$ cat src/rtl/vga_fb_read_sched.sv
// Frame-buffer read scheduler: credit-gated fixed-length Avalon-MM burst reads
// walking a linear, double-buffered frame buffer, with sticky FIFO underrun flag.
module vga_fb_read_sched #(
  parameter int unsigned ADDR_W          = 32,
  parameter int unsigned BURST_LEN       = 16,
  parameter int unsigned FIFO_DEPTH      = 256,
  parameter int unsigned WORDS_PER_FRAME = 76800
) (
  input  logic                         vga_clk,
  input  logic                         vga_reset_n,
  input  logic                         enable,
  input  logic [ADDR_W-1:0]            fb_base_in,
  input  logic                         fb_base_wr,
  output logic [ADDR_W-1:0]            avm_address,
  output logic                         avm_read,
  output logic [$clog2(BURST_LEN):0]   avm_burstcount,
  input  logic                         avm_waitrequest,
  input  logic                         vga_rd_valid,
  input  logic                         data_fifo_empty,
  output logic                         frame_start,
  output logic [ADDR_W-1:0]            cur_base,
  output logic                         underrun,
  input  logic                         underrun_clr
);

  localparam int unsigned LVL_W = $clog2(FIFO_DEPTH) + 1;
  localparam int unsigned WC_W  = $clog2(WORDS_PER_FRAME + 1);
  localparam int unsigned BC_W  = $clog2(BURST_LEN) + 1;

  localparam logic [ADDR_W-1:0] STRIDE     = ADDR_W'(BURST_LEN * 16);
  localparam logic [ADDR_W-1:0] ALIGN_MASK = ~ADDR_W'(BURST_LEN * 16 - 1);
  localparam logic [LVL_W-1:0]  LVL_BURST  = LVL_W'(BURST_LEN);
  localparam logic [LVL_W:0]    LVL_LIMIT  = (LVL_W + 1)'(FIFO_DEPTH);
  localparam logic [WC_W-1:0]   WC_BURST   = WC_W'(BURST_LEN);
  localparam logic [WC_W-1:0]   WC_FRAME   = WC_W'(WORDS_PER_FRAME);

  typedef enum logic [1:0] {IDLE, CHECK, ISSUE} state_t;

  state_t              r_state;
  state_t              w_state_nxt;
  logic [ADDR_W-1:0]   r_addr;
  logic [ADDR_W-1:0]   r_cur_base;
  logic [ADDR_W-1:0]   r_pend_base;
  logic                r_pend_flag;
  logic [WC_W-1:0]     r_word_cnt;
  logic [LVL_W-1:0]    r_level;
  logic [LVL_W-1:0]    w_level_nxt;
  logic                r_frame_start;
  logic                r_underrun;

  logic                w_start;
  logic                w_accept;
  logic                w_credit;
  logic                w_frame_end;
  logic                w_swap;
  logic [ADDR_W-1:0]   w_next_base;

  assign w_accept    = avm_read & ~avm_waitrequest;
  assign w_credit    = ({1'b0, r_level} + (LVL_W + 1)'(BURST_LEN)) <= LVL_LIMIT;
  assign w_frame_end = (r_word_cnt + WC_BURST) == WC_FRAME;
  // Pending base is adopted both on (re)start from IDLE and at frame wrap.
  assign w_swap      = (w_start | (w_accept & w_frame_end)) & r_pend_flag;
  assign w_next_base = r_pend_flag ? r_pend_base : r_cur_base;

  always_ff @(posedge vga_clk or negedge vga_reset_n) begin
    if (!vga_reset_n) r_state <= IDLE;
    else              r_state <= w_state_nxt;
  end

  always_comb begin
    w_state_nxt = r_state;
    unique case (r_state)
      IDLE:    if (enable) w_state_nxt = CHECK;
      CHECK:   if (!enable) w_state_nxt = IDLE;
               else if (w_credit) w_state_nxt = ISSUE;
      ISSUE:   if (w_accept) w_state_nxt = CHECK;
      default: w_state_nxt = IDLE;
    endcase
  end

  always_comb begin
    avm_read = 1'b0;
    w_start  = 1'b0;
    unique case (r_state)
      IDLE:    w_start  = enable;
      ISSUE:   avm_read = 1'b1;
      default: ;
    endcase
  end

  // Pop at zero saturates, but a same-cycle accept is counted first.
  always_comb begin
    w_level_nxt = r_level;
    if (w_accept) w_level_nxt = w_level_nxt + LVL_BURST;
    if (vga_rd_valid && (w_level_nxt != '0)) w_level_nxt = w_level_nxt - LVL_W'(1);
  end

  always_ff @(posedge vga_clk or negedge vga_reset_n) begin
    if (!vga_reset_n) begin
      r_addr        <= '0;
      r_cur_base    <= '0;
      r_pend_base   <= '0;
      r_pend_flag   <= 1'b0;
      r_word_cnt    <= '0;
      r_level       <= '0;
      r_frame_start <= 1'b0;
      r_underrun    <= 1'b0;
    end else begin
      if (fb_base_wr) begin
        r_pend_base <= fb_base_in & ALIGN_MASK;
        r_pend_flag <= 1'b1;
      end else if (w_swap) begin
        r_pend_flag <= 1'b0;
      end

      if (w_swap) r_cur_base <= r_pend_base;

      if (w_start) begin
        r_addr     <= w_next_base;
        r_word_cnt <= '0;
      end else if (w_accept) begin
        if (w_frame_end) begin
          r_addr     <= w_next_base;
          r_word_cnt <= '0;
        end else begin
          r_addr     <= r_addr + STRIDE;
          r_word_cnt <= r_word_cnt + WC_BURST;
        end
      end

      r_level       <= w_level_nxt;
      r_frame_start <= w_accept & (r_word_cnt == '0);

      if (vga_rd_valid && data_fifo_empty) r_underrun <= 1'b1;
      else if (underrun_clr)               r_underrun <= 1'b0;
    end
  end

  assign avm_address    = r_addr;
  assign avm_burstcount = BC_W'(BURST_LEN);
  assign frame_start    = r_frame_start;
  assign cur_base       = r_cur_base;
  assign underrun       = r_underrun;

endmodule

$ cat config.mk
export PLATFORM = ihp-sg13g2
export DESIGN_NAME = vga_fb_read_sched
export DESIGN_NICKNAME = d
export VERILOG_FILES = /design/src/rtl/vga_fb_read_sched.sv
export SDC_FILE = /design/constraint.sdc
export NUM_CORES = 1
export LEC_CHECK = 0
export BUFFER_PORTS_ARGS = -buffer_cell sg13g2_buf_2
export CAP_MARGIN = 20
export CORE_MARGIN = 35
export CORE_UTILIZATION = 45
export CTS_BUF_LIST = sg13g2_buf_16
export DETAILED_ROUTE_END_ITERATION = 6
export PLACE_DENSITY = 0.68
export SYNTH_ARGS = -nofsm -noshare
export SYNTH_HDL_FRONTEND = slang
export SYNTH_SLANG_ARGS = --single-unit
$ cat constraint.sdc
create_clock -name vga_clk -period 1.6 [get_ports vga_clk]
set_input_delay 0 -clock vga_clk [delete_from_list [all_inputs] [get_ports vga_clk]]
set_output_delay 0 -clock vga_clk [all_outputs]
set_load 0.1 [all_outputs]
==> impl_results.md, run 1 <==
- HPWL after DPL: between 15000 and 20000 um
- Post-layout min period: between 1 and 1.5 ns
- Max-fanout violation count: 1
- Die area: approximately 0.047 mm^2
- IO Pins: 112
- Tcrit/Tclk final: 91.0%
- Top-area cell type share of the netlist area: between 50% and 60%
- Tapcells: 0
- Setup Skew: 0.0203 ns
- Die Height: roughly 220 um
- Final WL: between 20000 and 25000 um
- Clk sink count: 99
- Crit path max-delay cell type: dfrbpq_1
- Nature of the critical path startpoint: register
- Status: finished, violations left
- Area Growth Syn to Fin: 23.2%
- YS warnings: 1
- Share of post-route cells with drive strength above 1: between 15 and 20%
- GP Congestion: roughly 0.54
- Area of the multi-input gates: slightly above 0.004 mm^2
- DRC Markers: 0
- CP Data Required Time: roughly 1.7 ns
- Total congestion overflow: 0
- Top-count cell post-synth: dfrbpq_1
- VDD IR-drop max: around 7.2 mV
- Flop2flop setup slack: around 0.14 ns
- Clock Latency Late Sink: roughly 0.22 ns
- CP max stage delay: roughly 0.24 ns
- Power per cell area: about 910 mW/mm^2
- Largest cells by area after synthesis: dfrbpq_1, mux2_1, o21ai_1
- Core area: a little over 0.02 mm^2
- Worst Hold Class: in2reg
- Storage cell area: about 0.005 mm^2
- DR iter-0 viols: roughly 270
- Total CTS buffers: 17
- DIE WIDTH: 216 um
- Synth Register Bits: 99
- Relative slew slack: a little under nine tenths
- Syn avg cell area: 18.1 um^2
- Mapped Cells: 529
- Worst Path Max Fanout: 8
- P_leak: between 0.6 and 0.7 uW
- Largest net degree at the start of global routing: 17
- Clock-pin slew on the worst setup and hold paths: around 0.03 ns
- Root Driver: buf_16
- First-pass GRT wire length: about 31000 um
- Worst-Margin Slew: about 0.37 ns
- Seq/Total Area, Yosys: 50.6%
- Final setup viols: 0
- Final Net Count: 730
- Clock Path Buffers: 2
- Final Power: between 10000 and 15000 uW
- CP cell instances: nand2_1 > nor4_2 > a21o_1 > buf_4 > buf_2 > mux2_1 > a22oi_1
- Drt first pass iters: 4
- Num rows: 37
- Number of global-route vias before repair: ~4400
- CTS tree: built
- Failing checks: fanout limit
- Antenna cells: 0
- WL/cell: 29.9 um
- Sum Neg Setup Slack: 0 ns
- Fill count: ~1100
- Max Slew Vio Count: 0
- Primary FF master, synth: dfrbpq_1
- Initial Util: 47.1%
- Detail Route Antenna Nets: 0
- Via Count: about 4400
- Max Clock Freq: 687 MHz
- Kind of end point of the critical path: register
- Cell area after synthesis: 0.00958 mm^2
- H-tree depth: 4
- Initial antenna violation count: 0
- Crit Path Class: reg2reg
- Hold Vio Cnt, Final: 0
- Most frequent cells after synthesis: dfrbpq_1, mux2_1, buf_1, o21ai_1, nor2_1
- All-Layer GR Usage: between 5 and 6%
- Post-CTS setup buffer count: 0
- Drt via density: about 6.2
- Top cell type by total area after synthesis: dfrbpq_1
- Crit path DAT: around 1.5 ns
- RSZ-0062 raised after global routing: no
- Max Cap Viol: 0
- IO Port Bufs: 82
- Synth unique cells: 35
layer usage:
metal   vias to the layer above  GRT usage (%)  wire (um)
Metal3                      105           9.17       8820
Metal4                        0         0.0755        587
Metal1                     2255              -          -
Metal5                        -              0          0
Metal2                     2032           15.2      11600
final timing paths:
| check | from | end | depth (start not counted) |
|---|---|---|---|
| setup / recovery | r_word_cnt[11]$_DFFE_PN0P_ | avm_address[21]$_DFFE_PN0P_ | 7 |
| hold / removal | avm_waitrequest | r_state[1]$_DFFE_PN0P_ | 4 |
| setup reg to reg | r_word_cnt[11]$_DFFE_PN0P_ | avm_address[21]$_DFFE_PN0P_ | 7 |
| hold reg to reg | avm_address[15]$_DFFE_PN0P_ | avm_address[15]$_DFFE_PN0P_ | 2 |
| max in group asynchronous | vga_reset_n | avm_address[12]$_DFFE_PN0P_ | 4 |
| min in group asynchronous | vga_reset_n | r_pend_base[16]$_DFFE_PN0P_ | 2 |
where the power goes:
part	switching, uW	internal, uW	total (uW)
registers	435	4260	4700
clock network	763	1560	2320
logic	2750	953	3700
flip-flops by register name, summed over array words and instances (netlist names):
register,count
avm_address,24
cur_base,24
r_pend_base,24
r_word_cnt,13
r_level,9
r_state,2
frame_start,1
r_pend_flag,1
underrun,1
cells in the final DEF (no fill, tap or decap), types with 9 or more instances in the layout:
| cell | n |
|---|---|
| nand4_1 | 12 |
| buf_16 | 17 |
| dlygate4sd3_1 | 30 |
| a22oi_1 | 16 |
| mux2_1 | 73 |
| nor3_1 | 24 |
| and2_1 | 10 |
| tielo | 20 |
| a21o_1 | 9 |
| nor2_1 | 30 |
| o21ai_1 | 44 |
| buf_1 | 58 |
| inv_1 | 39 |
| and4_1 | 9 |
| nand3_1 | 15 |
| dfrbpq_1 | 94 |
| buf_2 | 91 |
| a21oi_1 | 16 |
| nor4_1 | 15 |
| nand2_1 | 21 |
| nand2b_1 | 17 |
through the flow:
stage / hold WS (ns) / util [%] / cell area [um^2] / std cells / worst slack [ns]
2_1_floorplan: 0.0970 / - / 9730 / 548 / 0.00283
6_report: 0.110 / 58.0 / 11800 / 703 / 0.145
3_5_place_dp: 0.190 / 51.4 / 10500 / 641 / 0.130
5_1_grt: 0.0711 / 58.0 / 11800 / 703 / 0.00962
4_1_cts: 0.00298 / 57.9 / 11800 / 702 / 0.119
3_3_place_gp: 0.184 / 51.4 / 10500 / 641 / 0.183
final cells by class:
type,instances,area share (%)
clock inverters,15,0.692
flip-flops and latches,99,41.2
repair buffers,180,14.8
multi-input cells,347,34.4
clock buffers,17,6.53
tie cells,21,1.29
inverters,24,1.11
cell families after synthesis:
logic type      Yosys count  synth area share, %
compound gates           88                 9.14
buf+inv                  81                 6.86
flops                    99                 50.6
mux                      73                 13.8
xor+xnor                  9                 1.36
simple gates            177                 18.0
other cells               2                0.152
worst max-delay path: cells and delay by family (launching register included):
family | cells | cell delay, ns
AO/OA/AOI/OAI | 2 | 0.30
buffers and inverters | 2 | 0.25
flip-flops | 1 | 0.24
multiplexers | 1 | 0.19
AND/OR/NAND/NOR | 2 | 0.31
repair_timing:
item	4_1_cts	5_1_grt
endpoints found under the hold margin	30	1
hold buffers	29	1
endpoints found under the setup margin	0	10
resized for setup	0	4
No activity file was read; power rests on OpenSTA's default activity.
==> run 2: changes to the inputs <==
--- a/config.mk
+++ b/config.mk
@@ -5,13 +5,14 @@
 export SDC_FILE = /design/constraint.sdc
 export NUM_CORES = 1
 export LEC_CHECK = 0
+export ABC_AREA = 1
 export BUFFER_PORTS_ARGS = -buffer_cell sg13g2_buf_2
 export CAP_MARGIN = 20
 export CORE_MARGIN = 35
 export CORE_UTILIZATION = 45
 export CTS_BUF_LIST = sg13g2_buf_16
 export DETAILED_ROUTE_END_ITERATION = 6
-export PLACE_DENSITY = 0.68
+export PLACE_DENSITY = 0.69
 export SYNTH_ARGS = -nofsm -noshare
 export SYNTH_HDL_FRONTEND = slang
 export SYNTH_SLANG_ARGS = --single-unit
==> run 2 against run 1 <==
Against the previous run: the run ends with fanout limit, setup timing unresolved; critical path depth rose by 8; sequential share of layout area fell by 1.4 points; maximum frequency is 17% lower; area after synthesis is 6.1% lower; flip-flop and latch count is the same; die area shrank 4.1%; core utilization is 5.8 points higher; final cell count increased by 18%; combinational power increased by 7.3%; synthesized cell count up 11%; non-clock buffer count increased by 57; largest power group unchanged.
==> impl_results.md, run 2 <==
- Status: finished, violations left
- Failing checks: fanout limit, setup timing
- Initial antenna violation count: 0 (unchanged)
- Hold endpoint: r_pend_base[24]$_DFFE_PN0P_
- Hold Worst Slack: 0.0150 ns (-0.0953 ns)
- HPWL after DPL: 16200 um (-2.3%)
- Relative slew slack: 90.4% (+5.2 points)
- Power per cell area: 896 mW/mm^2 (-1.4%)
- Number of global-route vias before repair: 4573 (+3.3%)
- Clk sink count: 99 (unchanged)
- Most frequent cells after synthesis: dfrbpq_1, nand2_1, o21ai_1
- Setup Skew: 0.0100 ns (-0.0103 ns)
- Top cell type by total area after synthesis: dfrbpq_1
- Clock Path Buffers: 2 (unchanged)
- Xor and xnor fraction of the mapped netlist area: 3.71% (+2.3 points)
- Root Driver: buf_16
- Seq/Total Area, Yosys: 53.9% (+3.3 points)
- Top-area cell type share of the netlist area: 53.9% (+3.3 points)
- Die Height: 211 um (-2.1%)
- GP Congestion: 0.534 (-0.96%)
- Fill count: 929 (-12%)
- Hold Crit Start: fb_base_wr
- P_leak: 0.535 uW (-13%)
- Setup ws final: -0.159 ns (-0.303 ns)
- Crit Path Class: reg2reg
- Clock-pin slew on the worst setup and hold paths: 0.03 ns (about the same)
- Kind of end point of the critical path: register
- Total CTS buffers: 17 (unchanged)
- Area after DPL: 0.0104 mm^2 (-0.47%)
- Max-fanout violation count: 1 (unchanged)
- Most common cell after layout, fill and taps aside: buf_1
- Final instance area: 0.0123 mm^2 (+3.8%)
- Int Pwr: 6910 uW (+2.0%)
- Final Net Count: 857 (+17%)
- Fin cells: 828 (+18%)
- Reg power frac: 42.8% (-1.0 points)
- H-tree depth: 4 (unchanged)
- Drt via density: 5.53 (-12%)
- Max Cap Viol: 0 (unchanged)
- Logic pwr share: 36.1% (+1.6 points)
- Final setup viols: 50 (+50)
- FF-to-FF End: avm_address[27]$_DFFE_PN0P_
- Num rows: 36 (-2.7%)
- Nature of the critical path startpoint: register
- Largest net degree at the start of global routing: 17 (unchanged)
- Place WS: -0.136 ns (-0.266 ns)
- CP Data Required Time: 1.70 ns (+0.03 ns)
- IO Pins: 112 (unchanged)
- Flop2flop setup slack: -0.16 ns (-0.30 ns)
- Post-layout min period: 1.76 ns (+0.303 ns)
- Sw frac: 37.1% (+0.27 points)
- Post-route core utilization: 63.8% (+5.8 points)
- Largest cells by area after synthesis: dfrbpq_1, o21ai_1, nand2_1
- Via Count: 4575 (+4.2%)
- Worst Hold Class: in2reg
- Detail Route Antenna Nets: 0 (unchanged)
- CTS tree: built
- DIE WIDTH: 211 um (-2.1%)
- Simple-gate share of the synthesized area: 18.1% (+0.058 points)
- FF-to-FF Start: r_word_cnt[6]$_DFFE_PN0P_
- Area Growth Syn to Fin: 36.2%
- Clock share of power: 21.1% (-0.6 points)
- IO Port Bufs: 82 (unchanged)
- Final WL: 21200 um (+0.93%)
- All-Layer GR Usage: 6.29% (+0.34 points)
- Drt first pass iters: 4 (unchanged)
- DR iter-0 viols: 177 (-35%)
- Hold Vio Cnt, Final: 0 (unchanged)
- Synth Register Bits: 99 (unchanged)
- Crit path DAT: 1.85 ns (+0.33 ns)
- Total congestion overflow: 0 (unchanged)
- Antenna cells: 0 (unchanged)
- Synth unique cells: 33 (-5.7%)
- Worst-Margin Slew: 0.242 ns (-0.131 ns)
- VDD IR-drop max: 22.5 mV (+210%)
- Max Slew Vio Count: 0 (unchanged)
- Clock Latency Late Sink: 0.22 ns (about the same)
- Compound-Gate Fraction of Synth Area: 14.8% (+5.7 points)
- Mapped Cells: 585 (+11%)
- Tapcells: 0 (unchanged)
- Worst r2r path cells: 15 (+8)
- Share of post-route cells with drive strength above 1: 23.8% (+6.4 points)
- Initial Util: 46.9% (-0.24 points)
- Top-count cell post-synth: dfrbpq_1
- Hold depth: 3 (-1)
- Worst Path Max Fanout: 8 (unchanged)
- Psw: 4070 uW (+3.2%)
- Most frequent cells in the layout: buf_1, o21ai_1, buf_2
- Post-synthesis mux area share: 0.202% (-14 points)
- YS warnings: 1 (unchanged)
- First-pass GRT wire length: 32000 um (+2.3%)
- Main combinational cell family by area after synthesis: simple AND/OR/NAND/NOR gates
- Post-Place Cells: 734 (+15%)
- Cell area after synthesis: 0.00900 mm^2 (-6.1%)
- Die area: 0.0447 mm^2 (-4.1%)
- WL/cell: 25.7 um (-14%)
- Tcrit/Tclk final: 110% (+19 points)
- DRC Markers: 0 (unchanged)
- Core area: 0.0192 mm^2 (-5.6%)
- Syn avg cell area: 15.4 um^2 (-15%)
- Primary FF master, synth: dfrbpq_1
- Max Clock Freq: 569 MHz (-17%)
- RSZ-0062 raised after global routing: yes
-- run 2: cell count changes in the layout (fill, tap and decap cells not counted), moves of 14 or more --
cell / before / now
nand2b_1: 17 / 3
inv_1: 39 / 81
o21ai_1: 44 / 92
nand2_1: 21 / 70
buf_1: 58 / 97
mux2_1: 73 / 1
nand2_2: 1 / 31
-- run 2: timing repair --
| action | 4_1_cts | 5_1_grt |
|---|---|---|
| endpoints found under the setup margin | 50 | 57 |
| pin swaps | 4 | 9 |
| hold buffers | 32 | 0 |
| gates resized for setup | 26 | 9 |
| hold endpoints to repair | 27 | 0 |
| setup buffers | 40 | 15 |
-- run 2: cell families after synthesis --
group / Yosys count
AOI/OAI and AO/OA: 141
muxes: 1
other: 2
DFF: 99
and+or+nand+nor: 197
xor gates and xnor gates: 23
buffers and inverters: 122
-- run 2: cell type report --
class / count / area, um^2 / share of cell area (%)
Sequential cell: 99 / 4870 / 39.7
Multi-Input combinational cell: 362 / 3440 / 28.1
Timing Repair Buffer: 237 / 2480 / 20.3
Clock buffer: 17 / 771 / 6.29
Inverter: 79 / 468 / 3.82
Tie cell: 21 / 152 / 1.24
Clock inverter: 13 / 70.8 / 0.577
-- run 2: power by group through the flow --
stage	registers (uW)	logic [uW]	clock network [uW]
4_1_cts	4700	3980	2350
2_1_floorplan	6400	1150	0
5_1_grt	4760	4220	2430
3_3_place_gp	4700	3730	0
6_report	4700	3970	2320
3_5_place_dp	4720	3780	0
-- run 2: worst max-delay path by stage --
stage                     slack (ns)                       start  depth (start not counted)                          end
after floorplan                -0.30  avm_address[8]$_DFFE_PN0P_                         12  avm_address[31]$_DFFE_PN0P_
after global placement         -0.13  avm_address[9]$_DFFE_PN0P_                         15  avm_address[31]$_DFFE_PN0P_
after detailed placement       -0.14  avm_address[9]$_DFFE_PN0P_                         14  avm_address[31]$_DFFE_PN0P_
after CTS                      -0.11  avm_address[9]$_DFFE_PN0P_                         14  avm_address[31]$_DFFE_PN0P_
after global routing           -0.34   r_word_cnt[6]$_DFFE_PN0P_                         14     cur_base[25]$_DFFE_PN0P_
final                          -0.16   r_word_cnt[6]$_DFFE_PN0P_                         15  avm_address[27]$_DFFE_PN0P_
-- run 2: critical path, cell delays in order, from the launching register on --
cell and delay (ns):
dfrbpq_1 0.18, nand3_1 0.12, nor4_2 0.13, nand3_1 0.12, nand3b_1 0.18, nor2_2 0.10, nand2_2 0.07, xnor2_1 0.09
nand2_1 0.08, nand2_2 0.06, nand2_2 0.09, buf_4 0.10, buf_8 0.08, buf_16 0.08, o21ai_1 0.11, a21oi_1 0.06
-- run 2: metrics by stage --
step           total power [uW]  TNS (ns)
2_1_floorplan              7550     -4.98
3_3_place_gp               8420    -0.683
3_5_place_dp               8500     -3.23
4_1_cts                   11000     -3.35
5_1_grt                   11400    -15.32
6_report                  11000     -5.74
-- run 2: metal layers --
metal	wire length, um	up-vias	part of all wire, %	global-route usage (%)
Metal3	9180	117	43	9.78
Metal2	11400	2035	53	16.0
Metal1	-	2423	-	-
Metal5	0	-	0	0
Metal4	699	0	3.3	0
==> run 3: changes to the inputs <==
==> constraint.sdc (replaced) <==
create_clock -name vga_clk -period 1.66 [get_ports vga_clk]
set_input_delay 0 -clock vga_clk [delete_from_list [all_inputs] [get_ports vga_clk]]
set_output_delay 0 -clock vga_clk [all_outputs]
set_load 0.1 [all_outputs]
==> run 3 against run 2 <==
Against the previous run: the run still ends with fanout limit, setup timing unresolved; first-iteration DRC count is 62% higher; critical path depth grew 2; combinational power about the same; power decreased by 2.3%; final cell count increased by 1.6%; sequential power fell by 3%; flip-flop and latch count stayed put; die area did not move; hold slack better by 0.0053 ns; final area up 2.7%; critical endpoint is now avm_address[12]$_DFFE_PN0P_; largest cell class unchanged.
==> impl_results.md, run 3 (synthesis results as in run 2) <==
- Tapcells: 0 (unchanged)
- All-Layer GR Usage: 6.32% (+0.028 points)
- Most common cell after layout, fill and taps aside: buf_1
- P_leak: 0.520 uW (-2.9%)
- Clk sink count: 99 (unchanged)
- Max Cap Viol: 0 (unchanged)
- Antenna cells: 0 (unchanged)
- DIE WIDTH: 211 um (unchanged)
- CP Data Required Time: 1.75 ns (+0.05 ns)
- Die Height: 211 um (unchanged)
- IO Port Bufs: 82 (unchanged)
- Max Clock Freq: 549 MHz (-3.4%)
- Crit path launch: r_word_cnt[6]$_DFFE_PN0P_
- First-pass GRT wire length: 32400 um (+1.2%)
- CP max stage delay: 0.18 ns (about the same)
- GP Congestion: 0.533 (-0.19%)
- DRC Markers: 0 (unchanged)
- CP dominant cell by count: nand2_2
- Largest net degree at the start of global routing: 17 (unchanged)
- Failing checks: fanout limit, setup timing
- Hold Vio Cnt, Final: 0 (unchanged)
- Max-fanout violation count: 1 (unchanged)
- Flop2flop setup slack: -0.16 ns (about the same)
- Detail Route Antenna Nets: 0 (unchanged)
- Nature of the critical path startpoint: register
- IO Pins: 112 (unchanged)
- Final WL: 22500 um (+5.8%)
- Crit path max-delay cell type: dfrbpq_1
- WP depth: 17 (+2)
- Root Driver: buf_16
- Cell family with most CP delay: simple AND/OR/NAND/NOR gates
- Die area: 0.0447 mm^2 (unchanged)
- Clock-pin slew on the worst setup and hold paths: 0.03 ns (about the same)
- Clock Latency Late Sink: 0.22 ns (about the same)
- H-tree depth: 4 (unchanged)
- Crit path to: avm_address[12]$_DFFE_PN0P_
- Post-route core utilization: 65.6% (+1.7 points)
- Number of global-route vias before repair: 4671 (+2.1%)
- Relative slew slack: 90.1% (-0.25 points)
- Initial antenna violation count: 0 (unchanged)
- Core area: 0.0192 mm^2 (unchanged)
- Status: finished, violations left
- Most frequent cells in the layout: buf_1, buf_2, o21ai_1
- Max Slew Vio Count: 0 (unchanged)
- Final Power: 10700 uW (-2.3%)
- Power per cell area: 852 mW/mm^2 (-4.9%)
- Kind of end point of the critical path: register
- Drt via density: 5.73 (+3.7%)
- WL/cell: 26.7 um (+4.1%)
- VDD IR-drop max: 11.5 mV (-49%)
- Total congestion overflow: 0 (unchanged)
- Worst Path Max Fanout: 4 (-4)
- CTS tree: built
- Setup Skew: 0.00468 ns (-0.00536 ns)
- Area Growth Syn to Fin: 39.9%
- FF-to-FF Start: r_word_cnt[6]$_DFFE_PN0P_
- Worst Hold Class: in2async
- Final Net Count: 870 (+1.5%)
- DR iter-0 viols: 287 (+62%)
- CP Buf/Inv Count: 5 (+2)
- Tcrit/Tclk final: 110% (-0.21 points)
- Initial Util: 46.9% (unchanged)
- Clock Path Buffers: 2 (unchanged)
- Crit path DAT: 1.91 ns (+0.06 ns)
- Share of post-route cells with drive strength above 1: 25.7% (+1.9 points)
- Num rows: 36 (unchanged)
- Drt first pass iters: 4 (unchanged)
- Post-layout min period: 1.82 ns (+0.0625 ns)
- Crit Path Class: reg2reg
- HPWL after DPL: 16200 um (-0.51%)
- Total CTS buffers: 17 (unchanged)
- Setup ws final: -0.161 ns (-0.00252 ns)
- FF-to-FF End: avm_address[12]$_DFFE_PN0P_
- CP cell instances: nand3_1 > nor4_2 > nand3_1 > nand3b_1 > buf_4 > nor2_2 > nand2_2 > xnor2_1 > nand2_1 > nand2_2 > nand2_2 > buf_2 > buf_8 > inv_8 > buf_16 > o21ai_1 > o21ai_1
- Final setup viols: 50 (unchanged)
- Worst r2r path cells: 17 (+2)
- Worst-Margin Slew: 0.248 ns (+0.00619 ns)
- RSZ-0062 raised after global routing: yes
- Via Count: 4819 (+5.3%)
-- run 3: changes by cell type in the layout (fill, tap and decap cells not counted), sizes merged --
cell | before | now
buf | 222 | 238
dlygate4sd3 | 32 | 29
-- run 3: how the worst min path moves through the flow --
stage	depth (start not counted)	to	slack (ns)
after global placement	2	underrun$_DFFE_PN0P_	0.14
after floorplan	1	underrun$_DFFE_PN0P_	0.08
after detailed placement	2	underrun$_DFFE_PN0P_	0.15
final	1	r_word_cnt[12]$_DFFE_PN0P_	0.02
after CTS	1	r_word_cnt[12]$_DFFE_PN0P_	0.01
after global routing	1	r_word_cnt[12]$_DFFE_PN0P_	0.007
-- run 3: repair_timing --
action	4_1_cts	5_1_grt
hold endpoints to repair	27	0
gates resized for setup	25	49
setup endpoints to repair	49	58
setup buffers	72	23
hold buffers	29	0
pin swaps	13	25
-- run 3: stage by stage --
step / setup WS, ns / std cells / hold WS, ns / setup TNS (ns) / cell area (um^2)
4_1_cts: -0.123 / 831 / 0.00968 / -3.96 / 12100
3_3_place_gp: -0.107 / 719 / 0.141 / -0.381 / 10200
3_5_place_dp: -0.162 / 719 / 0.147 / -3.33 / 10200
2_1_floorplan: -0.235 / 604 / 0.0809 / -2.17 / 9320
6_report: -0.161 / 841 / 0.0203 / -5.61 / 12600
5_1_grt: -0.288 / 841 / 0.00710 / -11.53 / 12600
-- run 3: power breakdown --
group / total (uW) / switching [uW] / internal (uW)
Clock: 2220 / 715 / 1500
Combinational: 3970 / 2880 / 1090
Sequential: 4550 / 378 / 4170
Total: 10700 / 3970 / 6760
-- run 3: metal layers --
layer,vias up,share of wire [%],routed length (um),GRT usage (%)
Metal1,2456,-,-,-
Metal5,-,0,0,0
Metal2,2199,53,11800,15.8
Metal3,164,42,9530,9.86
Metal4,0,4.9,1110,0.202
-- run 3: final cells by class --
type,count,area (um^2)
fill,920,6610
tie,21,152
timing repair buffer,250,2750
inverter,79,499
clock buffer,17,771
clock inverter,13,70.8
multi-input combinational,362,3480
sequential,99,4870
